### config.mk
export PLATFORM = ihp-sg13g2
export DESIGN_NAME = fetch_unit
export DESIGN_NICKNAME = d
export VERILOG_FILES = /design/src/rtl/fetch_unit.sv
export SDC_FILE = /design/constraint.sdc
export NUM_CORES = 1
export LEC_CHECK = 0
export ABC_CLOCK_PERIOD_IN_PS = 3800
export BUFFER_PORTS_ARGS = -buffer_cell sg13g2_buf_2
export CORE_MARGIN = 20
export CORE_UTILIZATION = 45
export CTS_CLUSTER_SIZE = 7
export DETAILED_ROUTE_END_ITERATION = 10
export HOLD_SLACK_MARGIN = 0.02
export PLACE_DENSITY = 0.78
export SLEW_MARGIN = 20
export SYNTH_ARGS = -nofsm -noshare
export SYNTH_HDL_FRONTEND = slang
export SYNTH_SLANG_ARGS = --single-unit
### constraint.sdc
create_clock -name CLK -period 3.8 [get_ports CLK]
set_clock_uncertainty 0.2 [all_clocks]
set_input_delay 0.76 -clock CLK [delete_from_list [all_inputs] [get_ports CLK]]
set_output_delay 0.76 -clock CLK [all_outputs]
set_load 0.05 [all_outputs]
### src/rtl/fetch_unit.sv
// fetch_unit: instruction fetch stage with IF/ID pipeline register.
// Issues fetch requests, absorbs cache misses as bubbles, honours hazard
// stalls, handles branch/jump redirects (draining an in-flight miss first),
// and stops permanently on halt until reset.
//
// Ports:
//   CLK, RST            clock, asynchronous active-high reset
//   ihit, imemload      instruction cache hit and returned word
//   stall               hold the IF/ID register
//   redirect_en/_pc     redirect pulse and target from a later stage
//   halt                halt observed at writeback
//   imemREN, imemaddr   instruction read request and address
//   instr, pc, incPC    IF/ID instruction, its address, address + 4
//   valid               IF/ID slot holds a real instruction
//   halted              fetch permanently stopped
//
// Optional feature: define FETCH_JUMP_PREDECODE_EN to redirect J/JAL
// directly in fetch instead of waiting for a later-stage redirect.
module fetch_unit #(
  parameter logic [31:0] PC_INIT = 32'h00000000
) (
  input  logic        CLK,
  input  logic        RST,
  input  logic        ihit,
  input  logic [31:0] imemload,
  input  logic        stall,
  input  logic        redirect_en,
  input  logic [31:0] redirect_pc,
  input  logic        halt,
  output logic        imemREN,
  output logic [31:0] imemaddr,
  output logic [31:0] instr,
  output logic [31:0] pc,
  output logic [31:0] incPC,
  output logic        valid,
  output logic        halted
);

  localparam int unsigned AW = 32;

  typedef enum logic [1:0] {RUN, DRAIN, HALTED} state_t;

  state_t        state_q, state_d;
  logic [AW-1:0] fpc_d;
  logic [AW-1:0] pend_q, pend_d;
  logic [AW-1:0] instr_d, pc_d, incpc_d;
  logic          valid_d, halted_d, ren_d;
  logic [AW-1:0] seq_pc;
  logic [AW-1:0] accept_pc;

  // imemaddr doubles as the fetch PC register: in DRAIN it simply holds.
  assign seq_pc = imemaddr + AW'(4);

`ifdef FETCH_JUMP_PREDECODE_EN
  // J/JAL target computed from the accepted word; wraps with the +4 region.
  always_comb begin
    accept_pc = seq_pc;
    if (imemload[31:26] == 6'b000010 || imemload[31:26] == 6'b000011)
      accept_pc = {seq_pc[31:28], imemload[25:0], 2'b00};
  end
`else
  assign accept_pc = seq_pc;
`endif

  // Next-state and next-register values; halt has top priority.
  always_comb begin
    state_d  = state_q;
    fpc_d    = imemaddr;
    pend_d   = pend_q;
    instr_d  = instr;
    pc_d     = pc;
    incpc_d  = incPC;
    valid_d  = valid;
    halted_d = halted;
    if (state_q != HALTED && halt) begin
      state_d  = HALTED;
      valid_d  = 1'b0;
      halted_d = 1'b1;
    end else begin
      case (state_q)
        RUN: begin
          if (redirect_en) begin
            valid_d = 1'b0;
            if (ihit) begin
              fpc_d = redirect_pc;
            end else begin
              // Miss outstanding at the old address: wait for it to return.
              pend_d  = redirect_pc;
              state_d = DRAIN;
            end
          end else if (!stall) begin
            if (ihit) begin
              instr_d = imemload;
              pc_d    = imemaddr;
              incpc_d = seq_pc;
              valid_d = 1'b1;
              fpc_d   = accept_pc;
            end else begin
              valid_d = 1'b0;
            end
          end
        end
        DRAIN: begin
          valid_d = 1'b0;
          if (ihit) begin
            fpc_d   = redirect_en ? redirect_pc : pend_q;
            state_d = RUN;
          end else if (redirect_en) begin
            pend_d = redirect_pc;
          end
        end
        HALTED: ;
        default: state_d = RUN;
      endcase
    end
    ren_d = (state_d != HALTED);
  end

  // State and output registers.
  always_ff @(posedge CLK or posedge RST) begin
    if (RST) begin
      state_q  <= RUN;
      imemaddr <= PC_INIT;
      pend_q   <= '0;
      instr    <= '0;
      pc       <= '0;
      incPC    <= '0;
      valid    <= 1'b0;
      halted   <= 1'b0;
      imemREN  <= 1'b1;
    end else begin
      state_q  <= state_d;
      imemaddr <= fpc_d;
      pend_q   <= pend_d;
      instr    <= instr_d;
      pc       <= pc_d;
      incPC    <= incpc_d;
      valid    <= valid_d;
      halted   <= halted_d;
      imemREN  <= ren_d;
    end
  end

endmodule

### ihp-sg13g2_excerpts/config.mk
# From ihp-sg13g2/config.mk (excerpt)
# The design's config.mk overrides what is set with ?=.
export DONT_USE_CELLS += \
sg13g2_lgcp_1 \
sg13g2_sighold \
sg13g2_slgcp_1 \
sg13g2_dfrbp_2
export IO_PLACER_V ?= Metal2
export IO_PLACER_H ?= Metal3
export MIN_ROUTING_LAYER    ?= Metal2
export MAX_ROUTING_LAYER    ?= Metal5
### ihp-sg13g2_excerpts/tech.lef
# From ihp-sg13g2/lef/sg13g2_tech.lef (excerpt)
LAYER Metal1
  TYPE ROUTING ;
  DIRECTION HORIZONTAL ;
  PITCH 0.42 ;
  WIDTH 0.16 ;
END Metal1
LAYER Metal2
  TYPE ROUTING ;
  DIRECTION VERTICAL ;
  PITCH 0.48 ;
  WIDTH 0.20 ;
END Metal2
LAYER Metal3
  TYPE ROUTING ;
  DIRECTION HORIZONTAL ;
  PITCH 0.42 ;
  WIDTH 0.20 ;
END Metal3
LAYER Metal4
  TYPE ROUTING ;
  DIRECTION VERTICAL ;
  PITCH 0.48 ;
  WIDTH 0.20 ;
END Metal4
LAYER Metal5
  TYPE ROUTING ;
  DIRECTION HORIZONTAL ;
  PITCH 0.42 ;
  WIDTH 0.20 ;
END Metal5
# From ihp-sg13g2/lef/sg13g2_stdcell.lef (excerpt)
SITE CoreSite
  CLASS CORE ;
  SIZE 0.48 BY 3.78 ;
END CoreSite
### ihp-sg13g2_excerpts/setRC.tcl
# From ihp-sg13g2/setRC.tcl (excerpt)
# kohm/um and pF/um, for estimates until the routed wires are extracted.
set_layer_rc -layer Metal2 -resistance 2.53519E-03 -capacitance 1.69121E-04
set_layer_rc -layer Metal3 -resistance 1.54329E-03 -capacitance 1.82832E-04
set_layer_rc -layer Metal4 -resistance 6.31424E-04 -capacitance 1.66454E-04
set_layer_rc -layer Metal5 -resistance 6.84051E-04 -capacitance 8.57431E-05
set_wire_rc -signal -resistance 2.07259E-03 -capacitance 1.73072E-04
set_wire_rc -clock -resistance 2.48603E-03 -capacitance 1.44812E-04
### ihp-sg13g2_excerpts/cells.lib
/* An excerpt, not the whole library; the values are those that the flow read. Cells: for some kinds
   of gate, the type with the most total area after synthesis of the first run. Some cells of the
   worst setup path after synthesis of the first run are included. Delay tables are given for some
   arcs of that path. The other tables are samples, cut to their first index points. Everything else
   is left out. */
/* ihp-sg13g2/lib/sg13g2_stdcell_typ_1p20V_25C.lib */
library (sg13g2_stdcell_typ_1p20V_25C) {
  delay_model : table_lookup;
  capacitive_load_unit (1,pf);
  leakage_power_unit : "1pW";
  time_unit : "1ns";
  voltage_unit : "1V";
  nom_temperature : 25;
  nom_voltage : 1.2;
  operating_conditions (sg13g2_stdcell_typ_1p20V_25C) {
    process : 1;
    temperature : 25;
    voltage : 1.2;
  }
  power_lut_template (POWER_7x7ds1) {
    variable_1 : input_transition_time;
    variable_2 : total_output_net_capacitance;
  }
  lu_table_template (TIMING_DELAY_7x7ds1) {
    variable_1 : input_net_transition;
    variable_2 : total_output_net_capacitance;
  }
  power_lut_template (passive_POWER_7x1ds1) {
    variable_1 : input_transition_time;
  }
  cell (sg13g2_buf_1) {
    area : 7.2576;
    cell_leakage_power : 110.317;
    pin (X) {
      direction : "output";
      function : "A";
      timing () {
        related_pin : "A";
        timing_sense : positive_unate;
        timing_type : combinational;
        cell_fall (TIMING_DELAY_7x7ds1) {
          index_1 ("0.0186, 0.0966, 0.174, 0.3294, 0.6408, 1.263, 2.5074");
          index_2 ("0.001, 0.0234, 0.039, 0.0648, 0.108, 0.18, 0.3");
          values ( \
            "0.0526983, 0.107891, 0.142774, 0.200168, 0.296146, 0.455843, 0.722237", \
            "0.0854813, 0.142136, 0.177085, 0.234525, 0.330515, 0.491617, 0.756459", \
            "0.105421, 0.163464, 0.198522, 0.256115, 0.352066, 0.511884, 0.778005", \
            "0.132725, 0.194589, 0.229552, 0.287209, 0.383192, 0.54323, 0.809102", \
            "0.16867, 0.237272, 0.27227, 0.32979, 0.425438, 0.585066, 0.851331", \
            "0.212305, 0.292907, 0.329177, 0.387075, 0.482603, 0.641712, 0.908017", \
            "0.262584, 0.362418, 0.402889, 0.463657, 0.559591, 0.719389, 0.985341" \
          );
        }
      }
    }
    pin (A) {
      direction : "input";
      capacitance : 0.00226339;
      rise_capacitance : 0.00229273;
      fall_capacitance : 0.00223405;
    }
  }
  cell (sg13g2_dfrbpq_1) {
    area : 48.9888;
    cell_leakage_power : 510.516;
    pin (Q) {
      direction : "output";
      function : "IQ";
    }
    pin (CLK) {
      direction : "input";
      capacitance : 0.00276968;
      rise_capacitance : 0.00296935;
      fall_capacitance : 0.00253673;
      internal_power () {
        rise_power (passive_POWER_7x1ds1) {
          index_1 ("0.0186, 0.0966");
          values ( \
            "0.0110468, 0.0106605" \
          );
        }
      }
    }
    pin (D) {
      direction : "input";
      capacitance : 0.00141962;
      rise_capacitance : 0.00140953;
      fall_capacitance : 0.00142972;
    }
    pin (RESET_B) {
      direction : "input";
      capacitance : 0.00508666;
      rise_capacitance : 0.00509659;
      fall_capacitance : 0.00507838;
    }
    ff (IQ,IQN) {
      clear : "RESET_B'";
      clocked_on : "CLK";
      next_state : "D";
    }
  }
  cell (sg13g2_mux2_1) {
    area : 18.144;
    cell_leakage_power : 246.339;
    pin (X) {
      direction : "output";
      function : "(!S*A0)+(S*A1)";
      internal_power () {
        related_pin : "S";
        rise_power (POWER_7x7ds1) {
          index_1 ("0.0186, 0.0966, 0.174");
          index_2 ("0.001, 0.0234");
          values ( \
            "0.00907677, 0.00945737", \
            "0.00898543, 0.00934673", \
            "0.00895423, 0.00924473" \
          );
        }
      }
    }
    pin (A0) {
      direction : "input";
      capacitance : 0.00278055;
      rise_capacitance : 0.00282301;
      fall_capacitance : 0.00273808;
    }
    pin (A1) {
      direction : "input";
      capacitance : 0.00288461;
      rise_capacitance : 0.0029269;
      fall_capacitance : 0.00284232;
    }
    pin (S) {
      direction : "input";
      capacitance : 0.00505031;
      rise_capacitance : 0.00509659;
      fall_capacitance : 0.00500403;
    }
  }
  cell (sg13g2_nand2_1) {
    area : 7.2576;
    cell_leakage_power : 81.2456;
    pin (Y) {
      direction : "output";
      function : "!(A*B)";
    }
    pin (A) {
      direction : "input";
      capacitance : 0.00288593;
      rise_capacitance : 0.00292764;
      fall_capacitance : 0.00284422;
    }
    pin (B) {
      direction : "input";
      capacitance : 0.00297812;
      rise_capacitance : 0.00309603;
      fall_capacitance : 0.0028602;
    }
  }
  cell (sg13g2_nand4_1) {
    area : 10.8864;
    pin (Y) {
      direction : "output";
      function : "!(A*B*C*D)";
      timing () {
        related_pin : "D";
        timing_sense : negative_unate;
        timing_type : combinational;
        cell_fall (TIMING_DELAY_7x7ds1) {
          index_1 ("0.0186, 0.0966, 0.174, 0.3294, 0.6408, 1.263, 2.5074");
          index_2 ("0.001, 0.0234, 0.039, 0.0648, 0.108, 0.18, 0.3");
          values ( \
            "0.0829563, 0.26089, 0.383439, 0.585524, 0.924268, 1.4886, 2.429", \
            "0.108794, 0.289985, 0.412895, 0.615797, 0.954387, 1.51909, 2.45905", \
            "0.1265, 0.313436, 0.436884, 0.639755, 0.978807, 1.54337, 2.48389", \
            "0.15249, 0.354015, 0.480567, 0.684932, 1.02435, 1.58912, 2.53059", \
            "0.187634, 0.422377, 0.557601, 0.77073, 1.11463, 1.68012, 2.62139", \
            "0.228723, 0.531543, 0.685669, 0.918641, 1.28188, 1.86062, 2.80524", \
            "0.284925, 0.693449, 0.885356, 1.15815, 1.56272, 2.18255, 3.1595" \
          );
        }
      }
    }
    pin (A) {
      direction : "input";
      capacitance : 0.00287103;
      rise_capacitance : 0.00290247;
      fall_capacitance : 0.00283958;
    }
    pin (B) {
      direction : "input";
      capacitance : 0.00301034;
      rise_capacitance : 0.00310698;
      fall_capacitance : 0.00291369;
    }
    pin (C) {
      direction : "input";
      capacitance : 0.00302907;
      rise_capacitance : 0.00313842;
      fall_capacitance : 0.00291972;
    }
    pin (D) {
      direction : "input";
      capacitance : 0.00299934;
      rise_capacitance : 0.00312127;
      fall_capacitance : 0.00287742;
    }
  }
  cell (sg13g2_o21ai_1) {
    area : 9.072;
    cell_leakage_power : 126.64;
    pin (Y) {
      direction : "output";
      function : "!((A1+A2)*B1)";
    }
    pin (A1) {
      direction : "input";
      capacitance : 0.00337155;
      rise_capacitance : 0.00346418;
      fall_capacitance : 0.00327892;
    }
    pin (A2) {
      direction : "input";
      capacitance : 0.0033406;
      rise_capacitance : 0.00352754;
      fall_capacitance : 0.00315366;
    }
    pin (B1) {
      direction : "input";
      capacitance : 0.00320963;
      rise_capacitance : 0.00329962;
      fall_capacitance : 0.00311964;
    }
  }
}
The excerpt's cells in the synthesized netlist of the first run
- instances and area (cell ; number ; total area (um^2)):
    dfrbpq_1 ; 163 ; 7985.2
    mux2_1 ; 88 ; 1596.7
    o21ai_1 ; 71 ; 644.1
    nand2_1 ; 69 ; 500.8
    buf_1 ; 43 ; 312.1
    nand4_1 ; 26 ; 283.0
    types not in the excerpt (26) ; 259 ; 2759.1
    all cells ; 719 ; 14080.9

Slew, load and delay along the worst setup path after synthesis of the first run
Ideal clock, no wire load.
- kind: input-to-reg
- arrival at the input port: 0.7600 ns
- arc by arc (cell ; pins ; transitions ; input slew (ns) ; fanout ; load capacitance (pF) ; arc delay (ns)):
    buf_2 ; A to X ; fall to fall ; 0.0000 ; 7 ; 0.0185 ; 0.0758
    nor2_1 ; B to Y ; fall to rise ; 0.0406 ; 6 ; 0.0186 ; 0.1487
    nand4_1 ; D to Y ; rise to fall ; 0.1701 ; 1 ; 0.0022 ; 0.1359
    buf_1 ; A to X ; fall to fall ; 0.0722 ; 5 ; 0.0122 ; 0.1034
    buf_2 ; A to X ; fall to fall ; 0.0482 ; 10 ; 0.0239 ; 0.1059
    buf_1 ; A to X ; fall to fall ; 0.0496 ; 10 ; 0.0372 ; 0.1523
    mux2_1 ; S to X ; fall to rise ; 0.1210 ; 1 ; 0.0014 ; 0.1567
- data arrival time: 1.6386 ns
- required time: 3.4792 ns
- setup slack: 1.8406 ns

==> results of run 1 <==
-- cell families (layout without fill, tap and decap cells) --
| kind of cell | Yosys count | after routing | synth area share (%) |
|---|---|---|---|
| simple gates | 225 | 225 | 14.9 |
| xor+xnor | 23 | 23 | 2.37 |
| buf+inv | 90 | 364 | 5.41 |
| compound gates | 130 | 130 | 9.29 |
| mux | 88 | 88 | 11.3 |
| flops | 163 | 163 | 56.7 |
-- critical path: cells and delay by family --
kind,cells,cell delay (ps)
buffers and inverters,4,630
AND/OR/NAND/NOR,4,910
-- routing by layer --
| metal | global-route usage [%] | vias up | share of wire, % |
|---|---|---|---|
| Metal3 | 14.7 | 165 | 46 |
| Metal5 | 0 | - | 0.14 |
| Metal1 | - | 3205 | - |
| Metal2 | 22.0 | 2883 | 51 |
| Metal4 | 0.252 | 6 | 3.3 |
-- cells in the mapped netlist --
library cell / number / area share, %
nor2b_1: 14 / 0.90
nor3_1: 12 / 0.77
nor2_2: 1 / 0.077
or4_1: 3 / 0.31
nor4_2: 5 / 0.77
a21o_1: 9 / 0.81
a221oi_1: 12 / 1.2
buf_8: 6 / 1.0
nor4_1: 2 / 0.15
mux2_1: 88 / 11
nand3b_1: 1 / 0.090
buf_4: 1 / 0.10
dfrbpq_1: 163 / 57
or2_1: 4 / 0.26
inv_1: 19 / 0.73
buf_2: 21 / 1.4
and2_1: 12 / 0.77
xor2_1: 5 / 0.52
nand3_1: 22 / 1.4
nor2_1: 22 / 1.1
nand2_1: 69 / 3.6
buf_1: 43 / 2.2
a22oi_1: 17 / 1.3
and4_1: 5 / 0.52
nand4_1: 26 / 2.0
nand2b_1: 11 / 0.71
nand2_2: 1 / 0.077
and3_1: 8 / 0.72
or3_1: 7 / 0.63
a21oi_1: 21 / 1.4
o21ai_1: 71 / 4.6
xnor2_1: 18 / 1.9
-- metrics by stage --
step           setup slack (ps)  cells  utilization, %  hold WS (ps)
2_1_floorplan              1220    719               -          77.5
3_3_place_gp               1260    941            51.8          71.8
3_5_place_dp               1210    941            51.8          75.4
4_1_cts                    1570    993            56.8          82.8
5_1_grt                    1470    993            56.8          79.3
6_report                   1540    993            56.8          79.4
-- worst paths after layout --
check / from / to / depth (start not counted) / slack, ps
worst max-delay path: redirect_en / incPC[23]$_DFFE_PP0P_ / 8 / 1540
worst min-delay path: incPC[6]$_DFFE_PP0P_ / incPC[6]$_DFFE_PP0P_ / 2 / 80
worst max register to register: imemaddr[5]$_DFFE_PP0P_ / imemaddr[27]$_DFFE_PP0P_ / 6 / 1570
worst min register to register: incPC[6]$_DFFE_PP0P_ / incPC[6]$_DFFE_PP0P_ / 2 / 80
max in group asynchronous: RST / incPC[2]$_DFFE_PP0P_ / 6 / 2010
min in group asynchronous: RST / instr[2]$_DFFE_PP0P_ / 2 / 440
-- final cells by class --
type / instances / area [sq um]
repair buffers: 293 / 2490
clock buffers: 49 / 1500
fillers: 1571 / 13300
clock inverters: 3 / 16.3
inverters: 19 / 105
flip-flops and latches: 163 / 7990
multi-input cells: 466 / 5330
-- flip-flops by register name, summed over array words and instances (netlist names) --
signal,flops
valid,1
imemREN,1
imemaddr,32
halted,1
pend_q,32
incPC,30
state_q,2
pc,32
instr,32
-- power groups by stage --
| stage | logic, W | clock network (W) | registers, W |
|---|---|---|---|
| CTS | 0.000209 | 0.00184 | 0.00237 |
| global route | 0.000223 | 0.00191 | 0.00237 |
| global placement | 0.000203 | 0 | 0.00239 |
| floorplan | 0.0000811 | 0 | 0.00244 |
| detailed placement | 0.000207 | 0 | 0.00239 |
| finish | 0.000207 | 0.00182 | 0.00237 |
==> flow_summary.toml, run 1 <==
[worst_setup_path]
endpoint_kind = "flop"
cpMaxStageDelayCell = "nand4_1"
worstPathArrival_ps = 2310
crit_chain = "buf_2, nor2_1, nand4_1, buf_1, buf_1, buf_1, nand2_1, nand3_1"
critPathRequiredTime_ps = 3850
cpMostUsedCell = "buf_1"
crit_fanout = 8
critPathKind = "in2reg"
worst_setup_path_start_kind = "input pin"
slowest_delay_ps = 580

[sta]
tns_ps = 0
worst_slew_pin_slew_ps = 619
hold_violations = 0
finalSetupViolations = 0
report.final.slew_viol_count = 0
finalCritPeriodShare_pct = 59.6
period_needed_ps = 2260
drv_fanout = 1
fmaxAchievable_mhz = 442
rsz0062_at_grt = "no"
slew_headroom_pct = 75.3

[global_route]
grt_max_degree = 17
grt_overflow = 0
antenna_found_initial = 0
grt_pass1_wl_um = 48600
grt_pass1_vias = 6563
grt_usage_pct = 9.06

[power]
power_density_nw_per_um2 = 252
total_power_w = 0.00440
comb_power_share_pct = 4.7
power.switching_w = 0.000726
vdd_ir_drop_max_mv = 4.35
seq_power_share_pct = 53.9
switching_share_pct = 16.5
power_leakage_nw = 962
power.share.clock_pct = 41.4
intPower_w = 0.00367

[finish]
final_cell_mix = "buf_2, dfrbpq_1, buf_1, mux2_1, o21ai_1"
layout_commonest_cell = "buf_2"
antenna_cells_inserted = 0
area_growth_syn_to_layout_pct = 23.8
stdcell_area_sq_um = 17400
final_nets = 1062
drive_gt1_share_pct = 25.9

[floorplan]
die_w_um = 217
io_pins = 201
initial_core_util_pct = 45.8
n_tap_cell = 0
placementRows = 46
core_area_sq_um = 30700
fp.dieArea_sq_um = 47000
fp.dieH_um = 217

[clock_tree]
cts_htree_levels = 5
insertion_delay_ps = 380
cts-root-buf = "buf_8"
cts_tree = "built"
tritoncts_num_sinks = 163
cts_max_path_buffers = 3
postCtsSetupBuffers = 0
path_clk_slew_ps = 30
cts_made_buffers = 49
ctsHoldBuffers = 0
cts-resized-gates = 0

[placement]
place.gp.congestion = 0.559
dpl_cell_area_sq_um = 15900
dp_hpwl_um = 25400
io_buffers = 200

[min_path]
hold_class = "reg2reg"

[routing]
vias_per_cell = 6.30
wirelength_metal2_um = 16500
drc_errors = 0
wl_metal3_um = 14800
dr.pass1.iters = 4
ant_nets = 0
route.metal4.wl_um = 1070
drt-total-wl_um = 32400
wl_per_cell_um = 32.6
drtIter0Drc = 351
via_count = 6259

[synth]
synth-seq-cells = 163
synthCells = 719
synth_area_sq_um = 14100
avgSynthCellArea_sq_um = 19.6
synth_nets = 789
yosysUniqueCellTypes = 32
ys_seq_area_share_pct = 56.7
ys.warnings.count = 1

[job]
max-cap-violations = 0

[run_status]
status = "finished, violations left"
violations = "fanout limit"
Power figures use the tool's default switching activity.
==> run 2, diff against run 1 <==
--- a/config.mk
+++ b/config.mk
@@ -5,7 +5,7 @@
 export SDC_FILE = /design/constraint.sdc
 export NUM_CORES = 1
 export LEC_CHECK = 0
-export ABC_CLOCK_PERIOD_IN_PS = 3800
+export ABC_CLOCK_PERIOD_IN_PS = 1900
 export BUFFER_PORTS_ARGS = -buffer_cell sg13g2_buf_2
 export CORE_MARGIN = 20
 export CORE_UTILIZATION = 45
==> constraint.sdc (replaced) <==
create_clock -name CLK -period 1.9 [get_ports CLK]
set_clock_uncertainty 0.2 [all_clocks]
set_input_delay 0.38 -clock CLK [delete_from_list [all_inputs] [get_ports CLK]]
set_output_delay 0.38 -clock CLK [all_outputs]
set_load 0.05 [all_outputs]
==> flow_summary.toml, run 2 (synthesis results as in run 1) <==
[clock_tree]
cts_max_path_buffers = 3
cts_tree = "built"
cts_htree_levels = 5
cts-resized-gates = 0
path_clk_slew_ps = 30
insertion_delay_ps = 370
cts-root-buf = "buf_8"
cts_made_buffers = 49
tritoncts_num_sinks = 163

[floorplan]
initial_core_util_pct = 45.8
fp.dieH_um = 217
io_pins = 201
n_tap_cell = 0
placementRows = 46
fp.dieArea_sq_um = 47000
die_w_um = 217
core_area_sq_um = 30700

[worst_setup_path]
worst_setup_path_start_kind = "flop"
crit_chain = "nand4_1, buf_2, nor4_2, buf_1, buf_1, and4_1, a221oi_1, o21ai_1"
cpMaxStageDelayCell = "dfrbpq_1"
critPathRequiredTime_ps = 1940
regToRegEndpoint = "imemaddr[28]$_DFFE_PP0P_"
slowest_delay_ps = 240
r2r_cells = 8
endpoint_kind = "flop"
crit_fanout = 8
cpMostUsedCell = "buf_1"
reg2reg_slack_ps = 120
r2r-start = "imemaddr[5]$_DFFE_PP0P_"
critPathKind = "reg2reg"
worstPathArrival_ps = 1810

[power]
power_density_nw_per_um2 = 471
power_leakage_nw = 899
vdd_ir_drop_max_mv = 8.60

[sta]
hold_violations = 0
rsz0062_at_grt = "no"
slew_headroom_pct = 87.0
worst_slew_pin_slew_ps = 325
fmaxAchievable_mhz = 563
drv_fanout = 1
tns_ps = 0
report.final.slew_viol_count = 0
finalSetupViolations = 0
period_needed_ps = 1780
finalCritPeriodShare_pct = 93.5

[routing]
drc_errors = 0
vias_per_cell = 6.12
wl_per_cell_um = 30.5
ant_nets = 0
drt-total-wl_um = 33200
dr.pass1.iters = 4
via_count = 6662
drtIter0Drc = 361

[finish]
fillers = 1513
final_nets = 1158
drive_gt1_share_pct = 25.7
layout_commonest_cell = "buf_2"
final_cell_mix = "buf_2, dfrbpq_1, buf_1, mux2_1, o21ai_1"
antenna_cells_inserted = 0
area_growth_syn_to_layout_pct = 33.9
fin_util_pct = 61.4

[global_route]
grt_usage_pct = 9.39
antenna_found_initial = 0
grt_overflow = 0
grt_pass1_wl_um = 50200
grt_max_degree = 17
grt_pass1_vias = 6950

[min_path]
hold_class = "in2async"

[run_status]
violations = "fanout limit"
status = "finished, violations left"

[job]
max-cap-violations = 0

[placement]
place.gp.congestion = 0.564
dp_hpwl_um = 25800
io_buffers = 200
[run 2: cell types whose count changed in the layout (fill, tap and decap cells not counted), sizes merged]
| cell | previous run | this run |
|---|---|---|
| buf | 342 | 371 |
| dlygate4sd3 | 0 | 67 |
[run 2: metrics by stage]
stage / instances / cell area, sq um / hold WS [ps] / total power, W / setup slack [ps]
after floorplan: 719 / 14100 / 77.5 / 0.00502 / 170
after global placement: 970 / 16200 / 71.8 / 0.00519 / 177
after detailed placement: 970 / 16200 / 76.2 / 0.00520 / 157
after CTS: 1088 / 18800 / 25.3 / 0.00890 / 172
after global routing: 1089 / 18900 / 45.1 / 0.00909 / 14.0
final: 1089 / 18900 / 67.6 / 0.00887 / 124
[run 2: report_power, final]
group,switching [W],internal (W)
combinational,0.000297,0.000218
clock,0.00112,0.00250
sequential,0.0000320,0.00470
[run 2: what timing repair did]
action | CTS | global route
hold buffers | 66 | 1
setup buffers | 0 | 0
endpoints found under the setup margin | 0 | 0
hold endpoints to repair | 68 | 1
[run 2: worst max-delay path by stage]
stage | slack (ps) | cells after the start | end | from
6_report | 120 | 8 | imemaddr[28]$_DFFE_PP0P_ | imemaddr[5]$_DFFE_PP0P_
2_1_floorplan | 170 | 8 | incPC[27]$_DFFE_PP0P_ | imemaddr[3]$_DFFE_PP0P_
3_3_place_gp | 180 | 7 | imemaddr[19]$_DFFE_PP0P_ | redirect_en
3_5_place_dp | 160 | 7 | pend_q[6]$_DFFE_PP0P_ | redirect_en
5_1_grt | 10 | 8 | imemaddr[28]$_DFFE_PP0P_ | imemaddr[5]$_DFFE_PP0P_
4_1_cts | 170 | 8 | imemaddr[28]$_DFFE_PP0P_ | imemaddr[5]$_DFFE_PP0P_
[run 2: area by class of cell]
class / instances / area [sq um] / share of cell area (%)
sequential: 163 / 7990 / 42.4
multi-input combinational: 466 / 5330 / 28.3
timing repair buffer: 389 / 3900 / 20.7
clock buffer: 49 / 1500 / 7.98
inverter: 19 / 109 / 0.577
clock inverter: 3 / 16.3 / 0.0866
[run 2: routing by layer]
metal   wire length, um  track usage, %
Metal5                0               0
Metal4              795          0.0561
Metal3            15300            15.5
Metal2            17100            22.7
[run 2: critical path, delay by kind of cell (launching register included)]
kind            cells  cell delay (ps)
compound gates      2              160
buf+inv             3              490
flops               1              240
simple gates        3              530
==> run 3, diff against run 2 <==
--- a/config.mk
+++ b/config.mk
@@ -5,6 +5,7 @@
 export SDC_FILE = /design/constraint.sdc
 export NUM_CORES = 1
 export LEC_CHECK = 0
+export ABC_AREA = 1
 export ABC_CLOCK_PERIOD_IN_PS = 1900
 export BUFFER_PORTS_ARGS = -buffer_cell sg13g2_buf_2
 export CORE_MARGIN = 20
@@ -12,7 +13,7 @@
 export CTS_CLUSTER_SIZE = 7
 export DETAILED_ROUTE_END_ITERATION = 10
 export HOLD_SLACK_MARGIN = 0.02
-export PLACE_DENSITY = 0.78
+export PLACE_DENSITY = 0.79
 export SLEW_MARGIN = 20
 export SYNTH_ARGS = -nofsm -noshare
 export SYNTH_HDL_FRONTEND = slang
==> flow_summary.toml, run 3 <==
[run_status]
status = "finished, violations left"
violations = "fanout limit, setup timing"

[job]
max-cap-violations = 0

[floorplan]
core_area_sq_um = 28100
placementRows = 44
initial_core_util_pct = 46.0
n_tap_cell = 0
fp.dieH_um = 209
io_pins = 201
die_w_um = 209
fp.dieArea_sq_um = 43900

[synth]
synth_ff_type = "dfrbpq_1"
ys.warnings.count = 1
synth_common_cells = "dfrbpq_1, nand2_1, mux2_1, inv_1, o21ai_1"
synth_top_area_share_pct = 61.8
yosysUniqueCellTypes = 26
synth_nets = 712
avgSynthCellArea_sq_um = 20.1
synthCells = 642
ys_top_cells_by_area = "dfrbpq_1, mux2_1, nand2_1"
yosysMostFrequentCell = "dfrbpq_1"
yosysTopAreaCell = "dfrbpq_1"
ys_seq_area_share_pct = 61.8
synth_area_sq_um = 12900
synth-seq-cells = 163

[power]
power.share.clock_pct = 40.2
switching_share_pct = 17.3
power_density_nw_per_um2 = 499
intPower_w = 0.00749
total_power_w = 0.00906
vdd_ir_drop_max_mv = 4.90
seq_power_share_pct = 52.7
power.switching_w = 0.00157
comb_power_share_pct = 7.1
power_leakage_nw = 787

[finish]
layout_commonest_cell = "buf_2"
area_growth_syn_to_layout_pct = 40.5
final_cell_mix = "buf_2, dfrbpq_1, buf_1, nand2_1, mux2_1"
stdcell_area_sq_um = 18200
fillers = 1269
final_nets = 1122
drive_gt1_share_pct = 29.5
antenna_cells_inserted = 0
fin_util_pct = 64.6

[sta]
fmaxAchievable_mhz = 462
worst_slew_pin_slew_ps = 372
worst_hold_slack_ps = 82.4
rsz0062_at_grt = "yes"
setup_ws_ps = -265
finalSetupViolations = 25
drv_fanout = 1
period_needed_ps = 2170
report.final.slew_viol_count = 0
finalCritPeriodShare_pct = 114
hold_violations = 0
slew_headroom_pct = 85.2
tns_ps = -4670

[clock_tree]
cts-root-buf = "buf_8"
cts_htree_levels = 5
tritoncts_num_sinks = 163
cts_tree = "built"
path_clk_slew_ps = 30
insertion_delay_ps = 370
cts_made_buffers = 49
cts_max_path_buffers = 3

[global_route]
grt_overflow = 0
grt_usage_pct = 9.31
grt_max_degree = 17
grt_pass1_vias = 6491
antenna_found_initial = 0
grt_pass1_wl_um = 46700

[min_path]
hold_class = "reg2reg"
hp-start = "halted$_DFFE_PP0P_"

[routing]
drt-total-wl_um = 31000
dr.pass1.iters = 4
via_count = 6180
drc_errors = 0
vias_per_cell = 5.86
wl_per_cell_um = 29.4
ant_nets = 0
drtIter0Drc = 327

[placement]
place.gp.congestion = 0.593
dp_hpwl_um = 22800
io_buffers = 200
dpl_cell_area_sq_um = 15400

[worst_setup_path]
critPathKind = "reg2reg"
critPathRequiredTime_ps = 1950
r2r-start = "imemaddr[3]$_DFFE_PP0P_"
worstPathArrival_ps = 2220
crit_fanout = 8
worst_setup_path_start_kind = "flop"
critPathTopFamily = "simple AND/OR/NAND/NOR gates"
cp-startpoint = "imemaddr[3]$_DFFE_PP0P_"
crit_buf_inv = 6
slowest_delay_ps = 180
crit_chain = "nand3_1, buf_1, nor3_2, nand4_1, buf_2, nor3_2, nand4_1, buf_2, nor3_2, nand4_1, buf_2, nor3_2, buf_8, nand3_1, buf_1, nand2_2, nand2_2, nand2_2, nand2_2"
cpMaxStageDelayCell = "dfrbpq_2"
endpoint_kind = "flop"
run 3: changes by cell type in the layout (fill, tap and decap cells not counted), moves of 11 or more:
| cell | change |
|---|---|
| and2_1 | -11 |
| nor3_1 | -11 |
| nand2_2 | +11 |
| a221oi_1 | +14 |
| o21ai_1 | -17 |
| nand2_1 | +15 |
| inv_1 | +44 |
| nand4_1 | -20 |
run 3: cells by family after synthesis:
| logic type | count (synthesis) | synth area share, % |
|---|---|---|
| xor+xnor | 14 | 1.57 |
| mux | 80 | 11.2 |
| buf+inv | 106 | 5.36 |
| flops | 163 | 61.8 |
| compound gates | 121 | 9.99 |
| simple gates | 158 | 10.1 |
run 3: timing repair:
action                     CTS  global route
pin swaps                    5             7
hold buffers                62             2
setup buffers               20             8
gates resized for setup      9            11
setup endpoints to repair   24            54
hold endpoints to repair    63             2
run 3: layout make-up:
cell class | instances | area [sq um] | share of cell area [%]
clock buffer | 51 | 1520 | 8.36
clock inverter | 3 | 16.3 | 0.0899
inverter | 65 | 363 | 2.00
multi-input combinational | 373 | 4280 | 23.6
sequential | 163 | 7990 | 44.0
timing repair buffer | 400 | 3980 | 21.9
run 3: power groups by stage:
| stage | clock network (W) | registers [W] | logic, W |
|---|---|---|---|
| 2_1_floorplan | 0 | 0.00496 | 0.000179 |
| 5_1_grt | 0.00383 | 0.00478 | 0.000690 |
| 4_1_cts | 0.00367 | 0.00477 | 0.000639 |
| 3_3_place_gp | 0 | 0.00480 | 0.000541 |
| 3_5_place_dp | 0 | 0.00481 | 0.000548 |
| 6_report | 0.00364 | 0.00477 | 0.000645 |
run 3: worst paths after layout:
check                                      endpoint  slack, ps  cells after the start
max                        imemaddr[30]$_DFFE_PP0P_       -270                     19
min reg2reg                      halted$_DFFE_PP0P_         80                      1
min in group asynchronous     instr[22]$_DFFE_PP0P_        190                      3
max in group asynchronous    pend_q[21]$_DFFE_PP0P_        920                      4
max reg2reg                imemaddr[30]$_DFFE_PP0P_       -270                     19
min                              halted$_DFFE_PP0P_         80                      1
run 3: worst register-to-register path, delay by kind of cell, from the launching register on:
kind / cells / stage delay (ps)
buffers and inverters: 6 / 620
AND/OR/NAND/NOR: 13 / 1050
flip-flops: 1 / 180
run 3: metal layers:
metal   up-vias  track usage [%]  wire [um]
Metal4        0           0.0904        707
Metal2     2883             24.2      17300
Metal5        -                0          0
Metal1     3177                -          -
Metal3      120             14.1      13000
run 3: through the flow:
step | cells | setup WS [ps]
floorplan | 642 | -618
global placement | 918 | -214
detailed placement | 919 | -303
CTS | 1054 | -225
global route | 1055 | -451
finish | 1055 | -265
